File: src/rtl/pair_match_sequencer.sv
// pair_match_sequencer
//
// Compares two W-bit operands two bits at a time, starting with the least
// significant pair. A single shared 2-bit cell evaluates one pair per clock.
// A pair "hits" when at least one of its two bit positions holds the same
// value in both operands. When the run ends the block reports a per-pair
// hit mask, the number of hits, and a flag that is set when every pair hit.
//
// Ports:
//   clk        rising-edge clock
//   rst        asynchronous, active-high reset
//   start      request an evaluation; taken only while ready=1
//   abort      synchronous cancel; also blocks a start in the same cycle
//   x, y       operands, captured when start is taken
//   ready      high while idle and able to take a start
//   done       one-cycle pulse when hit_mask/hit_count/all_hit are final
//   hit_mask   bit i = hit result of slice i (bits 2i+1:2i)
//   hit_count  number of set bits in hit_mask
//   all_hit    every slice hit; updated together with done and held after

module pair_match_sequencer #(
  parameter int W  = 8,
  parameter int NS = W / 2,
  parameter int CW = $clog2(NS + 1)
) (
  input  logic          clk,
  input  logic          rst,
  input  logic          start,
  input  logic          abort,
  input  logic [W-1:0]  x,
  input  logic [W-1:0]  y,
  output logic          ready,
  output logic          done,
  output logic [NS-1:0] hit_mask,
  output logic [CW-1:0] hit_count,
  output logic          all_hit
);

  // Slice index width; kept at least one bit so that NS=1 still elaborates.
  localparam int IW = (NS > 1) ? $clog2(NS) : 1;

  localparam logic [1:0] IDLE = 2'd0;
  localparam logic [1:0] RUN  = 2'd1;
  localparam logic [1:0] DONE = 2'd2;

  logic [1:0]    state;
  logic [IW-1:0] idx;
  logic [W-1:0]  xr;
  logic [W-1:0]  yr;

  logic [1:0]    pair_eq;
  logic          hit;
  logic [NS-1:0] mask_next;

  // Shared pair-match cell: selects slice idx of the captured operands.
  // {idx, 1'b0} is 2*idx, i.e. the low bit of the current pair.
  // NOTE: every signal written in always_comb gets a default first, so no
  // path through the block can leave it unassigned and infer a latch.
  always_comb begin
    pair_eq        = xr[{idx, 1'b0} +: 2] ~^ yr[{idx, 1'b0} +: 2];
    hit            = |pair_eq;
    mask_next      = hit_mask;
    mask_next[idx] = hit;
  end

  // ready and done come straight from flops; they are updated alongside the
  // state so that no input reaches an output through logic in one cycle.
  // NOTE: sequential state uses non-blocking assignments only, so every flop
  // samples the values that were present before the clock edge.
  // NOTE: the operand registers are reset along with everything else; they
  // are only a few flops, and this keeps the cell output known after reset.
  always_ff @(posedge clk or posedge rst) begin
    if (rst) begin
      state     <= IDLE;
      idx       <= '0;
      xr        <= '0;
      yr        <= '0;
      ready     <= 1'b1;
      done      <= 1'b0;
      hit_mask  <= '0;
      hit_count <= '0;
      all_hit   <= 1'b0;
    end else begin
      done <= 1'b0;

      case (state)
        IDLE: begin
          if (abort) begin
            // An abort while idle also clears the held results; a start
            // presented in the same cycle is dropped.
            hit_mask  <= '0;
            hit_count <= '0;
            all_hit   <= 1'b0;
          end else if (start) begin
            xr        <= x;
            yr        <= y;
            idx       <= '0;
            hit_mask  <= '0;
            hit_count <= '0;
            all_hit   <= 1'b0;
            ready     <= 1'b0;
            state     <= RUN;
          end
        end

        RUN: begin
          if (abort) begin
            hit_mask  <= '0;
            hit_count <= '0;
            all_hit   <= 1'b0;
            ready     <= 1'b1;
            state     <= IDLE;
          end else begin
            hit_mask  <= mask_next;
            hit_count <= hit_count + CW'(hit);
            if (idx == IW'(NS - 1)) begin
              // all_hit must see this cycle's slice, so it is taken from the
              // updated mask rather than the registered one.
              all_hit <= &mask_next;
              done    <= 1'b1;
              state   <= DONE;
            end else begin
              idx <= idx + 1'b1;
            end
          end
        end

        DONE: begin
          // done was asserted on entry and drops here; ready returns so the
          // earliest new start is taken one cycle after the done pulse.
          ready <= 1'b1;
          state <= IDLE;
          if (abort) begin
            hit_mask  <= '0;
            hit_count <= '0;
            all_hit   <= 1'b0;
          end
        end

        default: begin
          ready <= 1'b1;
          state <= IDLE;
        end
      endcase
    end
  end

endmodule

File: config.mk
export PLATFORM = asap7
export DESIGN_NAME = pair_match_sequencer
export DESIGN_NICKNAME = d
export VERILOG_FILES = /design/src/rtl/pair_match_sequencer.sv
export SDC_FILE = /design/constraint.sdc
export NUM_CORES = 1
export LEC_CHECK = 0
export ABC_AREA = 1
export BUFFER_PORTS_ARGS = -buffer_cell BUFx2_ASAP7_75t_R
export CORE_ASPECT_RATIO = 0.8
export CORE_MARGIN = 1
export CORE_UTILIZATION = 60
export CORNER = TC
export DETAILED_ROUTE_END_ITERATION = 8
export GPL_TIMING_DRIVEN = 0
export PLACE_DENSITY = 0.83
export SKIP_LAST_GASP = 1
export SLEW_MARGIN = 30
export SYNTH_ARGS = -nofsm -noshare
export SYNTH_HDL_FRONTEND = slang
export SYNTH_SLANG_ARGS = --single-unit
export TNS_END_PERCENT = 50
File: constraint.sdc
# times in ps, capacitances in fF
create_clock -name clk -period 530 [get_ports clk]
set_clock_uncertainty 20 [all_clocks]
set_input_delay 26.5 -clock clk [delete_from_list [all_inputs] [get_ports clk]]
set_output_delay 26.5 -clock clk [all_outputs]
set_load 1 [all_outputs]
==> results of run 1 <==
## cell type report
class,count,share of cell area
clock buffers,7,0.02320
inverters,19,0.02802
clock inverters,1,0.002189
tie cells,30,0.03940
repair buffers,66,0.1445
plain buffers,7,0.02890
well taps,42,0.03678
multi-input cells,112,0.3555
flip-flops and latches,30,0.3415
## cell families after synthesis
kind of cell | after synthesis | share of synthesized area
xor gates and xnor gates | 4 | 0.02784
other | 1 | 0.001740
AOI/OAI and AO/OA | 48 | 0.1984
buffers and inverters | 26 | 0.07483
DFF | 30 | 0.4524
and+or+nand+nor | 60 | 0.2448
## layout by cell type (no fill, tap or decap)
cell type,count
XOR2x1,2
INVx1,15
NAND2x1,6
AO22x2,3
TIEHIx1,30
OAI21x1,11
INVx3,2
BUFx12f,1
AO32x1,1
INVx2,2
BUFx2,75
BUFx3,1
AND3x1,4
INVx4,1
NAND3x1,2
NAND2x2,4
NOR2x2,9
OR2x2,1
AOI21x1,5
BUFx16f,1
DFFASRHQNx1,30
OAI22x1,1
BUFx10,2
NOR2x1,32
AND2x2,2
AO21x1,23
OA21x2,3
AO21x2,1
XNOR2x1,2
## stage by stage
| stage | hold slack (ps) | power [W] |
|---|---|---|
| 6_report | 3.268 | 0.0003201 |
| 5_1_grt | 2.625 | 0.0003305 |
| 4_1_cts | 0.2536 | 0.0003206 |
| 3_5_place_dp | 31.41 | 0.0002673 |
| 3_3_place_gp | 31.06 | 0.0002642 |
| 2_1_floorplan | 14.40 | 0.0002472 |
## flip-flops by register name, indices dropped and copies added (netlist names)
| signal | count |
|---|---|
| hit_mask | 4 |
| hit_count | 3 |
| all_hit | 1 |
| yr | 8 |
| done | 1 |
| idx | 2 |
| ready | 1 |
| xr | 8 |
| state | 2 |
## metal layers
layer | wire [um] | track usage
M7 | 0 | 0
M6 | 0 | 0
M5 | 21 | 0.02981
M4 | 39 | 0.02864
M3 | 209 | 0.1620
M2 | 167 | 0.1842
## where the power goes
part	internal (W)	total (W)	switching, W
clock	0.0000261	0.0000499	0.0000239
combinational	0.0000751	0.000174	0.0000991
sequential	0.0000771	0.0000959	0.0000188
total	0.000178	0.000320	0.000142
## critical path: stages, from the launching register on
cell	delay [ps]
DFFASRHQNx1	94
BUFx12f	37
NOR2x2	13
OAI21x1	15
NAND2x2	18
XNOR2x1	28
NOR2x2	24
AOI21x1	21
NAND3x1	14
OAI21x1	13
## worst paths after layout
path | from | slack, ps | to | cells past startpoint
min in group asynchronous | rst | 13 | state[1] | 4
worst max-delay path | idx[0] | 212 | all_hit | 9
max in group asynchronous | rst | 415 | ready | 4
worst min-delay path | x[2] | 3 | xr[2] | 4
worst min register to register | hit_count[1] | 37 | hit_count[1] | 1
worst max register to register | idx[0] | 212 | all_hit | 9
==> results.md, run 1 <==
* Die Area at 71.94 um2
* Synth warn at 1
* Max cap viols at 0
* Setup TNS at 0 ps
* Gpl congestion at 0.5582
* DR vias at around 1,800
* Rows at 21
* Initial Util at 0.6173
* Share of cells above drive strength 1 at 0.3971
* Most numerous cell in the Yosys netlist: NOR2x1
* WL per Instance at between 1 and 1.5 um
* I/O pin count at 30
* Leak pwr at ~23 nW
* Die X at about 9.2 um
* Top_reg_cell synth: DFFASRHQNx1
* First-pass GRT wire length at around 760 um
* Core ar. at between 40 and 50 um2
* Power density over the cells at a little under 10,000 nW/um2
* Core Util, Final at 0.8178
* Placed cells at between 200 and 300
* Clock sinks at 30
* Max-slew violations at 0
* Top post-synthesis cells by count: NOR2x1 (32), DFFASRHQNx1 (30), AO21x1 (23), INVx1 (16), OAI21x1 (11)
* Area leader, netlist: DFFASRHQNx1
* I/O Buffers at 29
* Final WS setup at between 200 and 250 ps
* Mapped Area at roughly 25 um2
* CTS Buffer Depth at 2
* Placed inst area at 29.76 um2
* Dpl hpwl at 318.3 um
* Hold crit path type: in2reg
* Final Cycle Share at 0.6008
* Post-route cell area at 33.30 um2
* Worst Setup End Kind: flop
* RSZ-0062 raised after global routing: false
* Layout Nets at 291
* Ranking of synthesized cells by area: DFFASRHQNx1 (45%), NOR2x1 (11%), AO21x1 (8.0%)
* Status: completed
* Number of synthesized register bits at 30
* Clock-pin transition on the worst setup and hold timing paths at 32 ps
* CTS Hold Bufs at 36
* Remaining Overflow, GRT at 0
* Fillers at about 190
* CTS H-Tree Depth at 2
* Crit path time final at 318.4 ps
* N_diodes at 0
* Worst setup SP type: flop
* Top-area cell type share of the netlist area at 0.4524
* Final hold violation count at 0
* DRC viols at 0
* Storage cell area at between 10 and 15 um2
* Post-CTS sizing at 0
* CTS buffer count at 5
* GRT Overall Usage at 0.08231
* Vias in the first global route at 1,801
* Final wirelength at 437 um
* Crit path DAT at 331 ps
* Sequential-to-total area share from yosys stat at 0.4524
* Critical Path RT at 543 ps
* Worst Max-Slew Pin Slew at 129.3 ps
* DR pass1 iterations at 2
* Peak Freq at between 3000 and 4000 MHz
* Clock latency on the worst-skew pair at 52 ps
* Yosys cell types at 28
* CP Class: reg2reg
* Routed Antenna Nets at 0
* Mapped Cells at 169
* TritonCTS clock tree: done
* Clk root buf: BUFx2
* DP Worst Slack at between 200 and 250 ps
* CP max FO at 10
* Largest net degree at the start of global routing at 31
* Post-CTS Setup Inserts at 0
* Area grow syn2layout at 32.48%
* Syn avg cell area at between 0.1 and 0.15 um2
* Setup-violating endpoint count in the final report at 0
* Synth async-reset ratio at 1.000
* VDD IR max at 3537 uV
* Die Y-Extent at between 7 and 8 um
* Vias per inst at roughly 5.7
* Area of the multi-input gates at ~12 um2
* Non-filler cells in the finished layout at 314
* Initial drt markers at 32
* Slew HR at 0.5958
No activity file was read; power rests on OpenSTA's default activity.
==> inputs of run 2 (changes only) <==
ABC_AREA = 0   (was 1)
CORE_UTILIZATION = 57   (was 60)
PLACE_DENSITY = 0.79   (was 0.83)
clock period = 320 ps   (was 530 ps; I/O delays follow)
==> run 2 against run 1 <==
Net effect:
- the flow now finishes with violations (setup timing)
- count of clock-buffer cells in the layout decreased by 1
- final cell count increased by 9.9%
- wire length increased by 24%
- largest power group unchanged
- non-clock buffer count increased by 31
==> results.md, run 2 <==
* Status: finished, violations left (was completed)
* Failing checks: setup timing
* Core ar. at 44.91 um2 (was 40.72 um2)
* CTS buffer count at 5 (unchanged)
* Routed Antenna Nets at 0 (unchanged)
* Vias per inst at 6.261 (was 5.745)
* Largest net degree at the start of global routing at 31 (unchanged)
* Busiest grt layer: M2 (unchanged)
* Remaining Overflow, GRT at 0 (unchanged)
* Most numerous cell in the Yosys netlist: DFFASRHQNx1 (was NOR2x1)
* Power density over the cells at 9915 nW/um2 (was 9612 nW/um2)
* Clock-pin transition on the worst setup and hold timing paths at 31 ps (was 32 ps)
* Worst Max-Slew Pin Slew at 139.3 ps (was 129.3 ps)
* Layout Nets at 320 (was 291)
* Yosys cell types at 32 (was 28)
* Final Cycle Share at 1.020 (was 0.6008)
* Share of cells above drive strength 1 at 0.5316 (was 0.3971)
* First-pass GRT wire length at 919 um (was 759 um)
* I/O Buffers at 29 (unchanged)
* Number of synthesized register bits at 30 (unchanged)
* TritonCTS clock tree: done (unchanged)
* Initial drt markers at 25 (was 32)
* Critical Path RT at 335 ps (was 543 ps)
* M3 Resource Use GR at 0.1841 (was 0.1620)
* Clk root buf: BUFx2 (unchanged)
* Slew HR at 0.5648 (was 0.5958)
* Top post-synthesis cells by count: DFFASRHQNx1 (30), NAND2x1 (23), OA21x2 (19), INVx1 (15) (was NOR2x1 (32), DFFASRHQNx1 (30), AO21x1 (23), INVx1 (16), OAI21x1 (11))
* Mapped Area at 26.61 um2 (was 25.14 um2)
* Most common cell after layout, fill and taps aside: BUFx2 (unchanged)
* Worst setup SP type: flop (unchanged)
* Area leader, netlist: DFFASRHQNx1 (unchanged)
* Crit path time final at 326.3 ps (was 318.4 ps)
* Setup-violating endpoint count in the final report at 5 (was 0)
* Initial Util at 0.5925 (was 0.6173)
* Max cap viols at 0 (unchanged)
* Fillers at 201 (was 189)
* Leak pwr at 26.72 nW (was 22.62 nW)
* Non-filler cells in the finished layout at 345 (was 314)
* Top Registers: xr: 8 flops, yr: 8 flops, hit_mask: 4 flops (unchanged)
* Die X at 9.638 um (was 9.236 um)
* Dpl hpwl at 352.4 um (was 318.3 um)
* DRC viols at 0 (unchanged)
* Top_reg_cell synth: DFFASRHQNx1 (unchanged)
* Rows at 22 (was 21)
* Worst Reg2Reg Path Length in Cells at 8 (was 9)
* Worst Setup End Kind: flop (unchanged)
* CP startpoint: idx[1] (was idx[0])
* M2 usage at 0.2063 (was 0.1842)
* N_diodes at 0 (unchanged)
* Die Y-Extent at 8.110 um (was 7.789 um)
* Synth warn at 1 (unchanged)
* Top-area cell type share of the netlist area at 0.4274 (was 0.4524)
* Syn avg cell area at 0.1556 um2 (was 0.1487 um2)
* WL per Instance at 1.571 um (was 1.392 um)
* Hold WS at 1.057 ps (was 3.268 ps)
* Mapped Cells at 171 (was 169)
* Peak Freq at 3064 MHz (was 3140 MHz)
* Synth async-reset ratio at 1.000 (unchanged)
* Worst R2R End: all_hit (unchanged)
* RR Startpoint: idx[1] (was idx[0])
* Crit path DAT at 341 ps (was 331 ps)
* Max-slew violations at 0 (unchanged)
* Sequential-to-total area share from yosys stat at 0.4274 (was 0.4524)
* Hold crit path type: in2async (was in2reg)
* Most frequent cells in the layout: BUFx2 (97), DFFASRHQNx1 (30), TIEHIx1 (30) (was BUFx2 (75), NOR2x1 (32), DFFASRHQNx1 (30), TIEHIx1 (30), AO21x1 (23))
* DP Worst Slack at -19.57 ps (was 217.1 ps)
* Clock sinks at 30 (unchanged)
* CP max FO at 8 (was 10)
* Final WS setup at -6.335 ps (was 211.6 ps)
* GRT M4 Usage at 0.03398 (was 0.02864)
* Placed cells at 273 (was 269)
* CTS H-Tree Depth at 2 (unchanged)
* Area grow syn2layout at 38.74% (was 32.48%)
* Final wirelength at 542 um (was 437 um)
* Final hold violation count at 0 (unchanged)
* Vias in the first global route at 2,118 (was 1,801)
* CTS Buffer Depth at 2 (unchanged)
* DR vias at 2,160 (was 1,804)
* VDD IR max at 3474 uV (was 3537 uV)
* Gpl congestion at 0.5390 (was 0.5582)
* CP Class: reg2reg (unchanged)
* Setup TNS at -27.30 ps (was 0 ps)
* GRT Overall Usage at 0.09182 (was 0.08231)
* RSZ-0062 raised after global routing: true (was false)
* Die Area at 78.16 um2 (was 71.94 um2)
* Register-to-register setup slack at -6 ps (was 212 ps)
* DR pass1 iterations at 3 (was 2)
* I/O pin count at 30 (unchanged)
* Clock latency on the worst-skew pair at 51 ps (was 52 ps)
* Ranking of synthesized cells by area: DFFASRHQNx1 (43%), NAND2x1 (7.6%), OA21x2 (7.3%) (was DFFASRHQNx1 (45%), NOR2x1 (11%), AO21x1 (8.0%))
==> run 2: cell families (layout without fill, tap and decap cells) <==
family	Yosys count	after routing	share of synthesized area
AOI/OAI and AO/OA	66	66	0.3386
and+or+nand+nor	47	47	0.1644
DFF	30	30	0.4274
buffers and inverters	27	128	0.06795
other	1	30	0.001644
==> run 2: how the worst max path moves through the flow <==
stage	end	slack, ps
2_1_floorplan	hit_count[1]	4
3_3_place_gp	hit_count[1]	-15
3_5_place_dp	hit_count[1]	-20
4_1_cts	all_hit	-5
5_1_grt	all_hit	-14
6_report	all_hit	-6
==> run 2: metal layers <==
metal / vias up / wire, um
M3: 149 / 274
M4: 24 / 63
M1: 824 / -
M2: 1163 / 188
M5: 0 / 16
M6: 0 / 0
M7: - / 0
==> run 2: timing repair <==
item,4_1_cts,5_1_grt
hold buffers,55,0
endpoints found under the setup margin,8,6
gates cloned,0,1
pin swaps,4,3
gates resized for setup,0,1
setup buffers,6,2
hold endpoints to repair,54,0
==> run 2: worst max-delay path: stages, from the launching register on <==
cell         delay, ps
DFFASRHQNx1         80
INVx3               29
BUFx3               25
AO211x2             26
AO221x1             35
AOI22x1             27
BUFx6f              27
AOI21x1             13
AO32x1              26
==> run 2: metrics by stage <==
stage	area [um2]	util	power, W
after floorplan	27.88	-	0.0002434
after global placement	31.27	0.6964	0.0002626
after detailed placement	31.29	0.6968	0.0002661
after CTS	36.57	0.8143	0.0003607
after global routing	36.92	0.8221	0.0003766
final	36.92	0.8221	0.0003660
==> run 2: layout make-up <==
cell class / count / area (um2) / share of cell area
repair buffers: 93 / 7.057 / 0.1912
tie cells: 30 / 1.312 / 0.03554
plain buffers: 11 / 1.079 / 0.02923
well taps: 44 / 1.283 / 0.03476
clock inverters: 2 / 0.1458 / 0.003949
clock buffers: 6 / 0.5395 / 0.01461
inverters: 16 / 0.7436 / 0.02014
multi-input cells: 113 / 13.38 / 0.3626
flip-flops and latches: 30 / 11.37 / 0.3081
==> run 2: report_power, final <==
part	switching (W)	total, W	internal, W
registers	0.0000180	0.000129	0.000111
logic	0.0000745	0.000166	0.0000919
clock network	0.0000413	0.0000702	0.0000288
==> inputs of run 3 (changes only) <==
CORE_ASPECT_RATIO = 0.75   (was 0.8)
GPL_TIMING_DRIVEN = 1   (was 0)
==> run 3 against run 2 <==
Net effect:
- the run still ends with setup timing unresolved
- fmax shrank 1.3%
- worst setup slack got worse by 4.2 ps
- sequential power hardly changed
- via count fell by 4.7%
- final area down 3.2%
- wire length is 6.5% lower
- sequential share of layout area increased by 1.0 points
- combinational power down 6%
==> results.md, run 3 (synthesis gave the netlist of run 2 again) <==
* Rows at 21 (was 22)
* Die X at 9.889 um (was 9.638 um)
* Worst setup SP type: flop (unchanged)
* Clk root buf: BUFx2 (unchanged)
* Max-slew violations at 0 (unchanged)
* Clock-pin transition on the worst setup and hold timing paths at 29 ps (was 31 ps)
* Power density over the cells at 10,210 nW/um2 (was 9915 nW/um2)
* CP startpoint: idx[1] (unchanged)
* Register share of total power at 0.356 (was 0.354)
* Min-delay src: start
* DRC viols at 0 (unchanged)
* CP Class: reg2reg (unchanged)
* Crit path DAT at 342 ps (was 341 ps)
* Area grow syn2layout at 34.36% (was 38.74%)
* Initial Util at 0.5993 (was 0.5925)
* Comb power frac at 0.428 (was 0.455)
* Fillers at 197 (was 201)
* Die Area at 78.29 um2 (was 78.16 um2)
* Hold crit path type: in2reg (was in2async)
* Initial drt markers at 40 (was 25)
* Remaining Overflow, GRT at 0 (unchanged)
* TritonCTS clock tree: done (unchanged)
* Core Util, Final at 0.8053 (was 0.8221)
* First-pass GRT wire length at 863 um (was 919 um)
* Layout Nets at 307 (was 320)
* Status: finished, violations left (unchanged)
* Final Cycle Share at 1.033 (was 1.020)
* Clock sinks at 30 (unchanged)
* Hold WS at 2.421 ps (was 1.057 ps)
* I/O Buffers at 29 (unchanged)
* DR vias at 2,058 (was 2,160)
* Post-CTS sizing at 0 (unchanged)
* Failing checks: setup timing (unchanged)
* Switching Fraction at 0.3450 (was 0.3656)
* Final Total Pwr at 0.0003651 W (was 0.0003660 W)
* DR pass1 iterations at 4 (was 3)
* Vias per inst at 6.236 (was 6.261)
* CTS Buffer Depth at 2 (unchanged)
* I/O pin count at 30 (unchanged)
* Worst Setup End Kind: flop (unchanged)
* Dpl hpwl at 356.4 um (was 352.4 um)
* WL per Instance at 1.536 um (was 1.571 um)
* Most frequent cells in the layout: BUFx2 (90), DFFASRHQNx1 (30), TIEHIx1 (30) (was BUFx2 (97), DFFASRHQNx1 (30), TIEHIx1 (30))
* Most common cell after layout, fill and taps aside: BUFx2 (unchanged)
* Clock power frac at 0.216 (was 0.192)
* Final wirelength at 507 um (was 542 um)
* Largest net degree at the start of global routing at 33 (was 31)
* Final WS setup at -10.58 ps (was -6.335 ps)
* Routed Antenna Nets at 0 (unchanged)
* Gpl congestion at 0.5716 (was 0.5390)
* VDD IR max at 4234 uV (was 3474 uV)
* Area of the multi-input gates at 13.38 um2 (unchanged)
* Leak pwr at 24.55 nW (was 26.72 nW)
* Worst Max-Slew Pin Slew at 140.8 ps (was 139.3 ps)
* Internal power at 0.0002391 W (was 0.0002322 W)
* Top Registers: xr: 8 flops, yr: 8 flops, hit_mask: 4 flops (unchanged)
* RSZ-0062 raised after global routing: true (unchanged)
* RR Startpoint: idx[1] (unchanged)
* GRT Overall Usage at 0.08752 (was 0.09182)
* Psw at 0.0001260 W (was 0.0001338 W)
* Critical Path RT at 332 ps (was 335 ps)
* N_diodes at 0 (unchanged)
* Core ar. at 44.40 um2 (was 44.91 um2)
* CTS H-Tree Depth at 2 (unchanged)
* Register-to-register setup slack at -11 ps (was -6 ps)
* Storage cell area at 11.37 um2 (unchanged)
* Setup-violating endpoint count in the final report at 6 (was 5)
* Clock latency on the worst-skew pair at 51 ps (about the same)
* Share of cells above drive strength 1 at 0.5069 (was 0.5316)
* Max cap viols at 0 (unchanged)
* Crit path time final at 330.6 ps (was 326.3 ps)
* Slew HR at 0.5601 (was 0.5648)
* Peak Freq at 3025 MHz (was 3064 MHz)
* CP max FO at 17 (was 8)
* CTS buffer count at 5 (unchanged)
* Final hold violation count at 0 (unchanged)
* Die Y-Extent at 7.917 um (was 8.110 um)
* Vias in the first global route at 1,970 (was 2,118)
[run 3: timing repair]
item	CTS	global route
pin swaps	1	0
hold buffers	55	0
endpoints found under the setup margin	4	7
endpoints found under the hold margin	39	0
setup buffers	1	0
[run 3: worst paths after layout]
kind	endpoint	cells past startpoint
setup / recovery	hit_count[2]	6
hold / removal	ready	5
setup reg to reg	hit_count[2]	6
hold reg to reg	hit_mask[2]	1
max in group asynchronous	idx[0]	5
min in group asynchronous	done	4
[run 3: per-layer routing]
metal / part of all wire / vias to the layer above / wire length (um) / track usage
M5: 0.049 / 0 / 25 / 0.03617
M2: 0.36 / 1108 / 183 / 0.1853
M1: - / 798 / - / -
M3: 0.49 / 129 / 246 / 0.1801
M7: 0 / - / 0 / 0
M4: 0.10 / 23 / 52 / 0.02896
M6: 0 / 0 / 0 / 0
[run 3: power groups by stage]
stage	clock, W	sequential (W)	combinational (W)
after floorplan	0	0.000130	0.000114
after global placement	0	0.000132	0.000128
after detailed placement	0	0.000133	0.000131
after CTS	0.0000797	0.000130	0.000155
after global routing	0.0000834	0.000131	0.000163
final	0.0000790	0.000130	0.000156
[run 3: stage by stage]
step | instance area, um2 | setup slack (ps) | TNS, ps | instances
2_1_floorplan | 27.88 | 4.064 | 0 | 200
3_3_place_gp | 30.78 | 0.4218 | 0 | 266
6_report | 35.75 | -10.58 | -41.62 | 330
3_5_place_dp | 30.78 | -6.224 | -9.102 | 266
4_1_cts | 35.75 | -8.648 | -24.41 | 330
5_1_grt | 35.75 | -18.09 | -87.16 | 330
[run 3: layout make-up]
cell class              instances  area share
multi-input cells             113      0.3744
flip-flops and latches         30      0.3181
repair buffers                 91      0.1933
tie cells                      30     0.03670
well taps                      42     0.03426
clock buffers                   8     0.02284
inverters                      16     0.02039
[run 3: worst max-delay path: stages (launching register included)]
cell         delay, ps
DFFASRHQNx1         79
INVx3               40
AO211x2             41
AO221x1             34
AO22x2              32
AND5x1              42
AO221x1             21
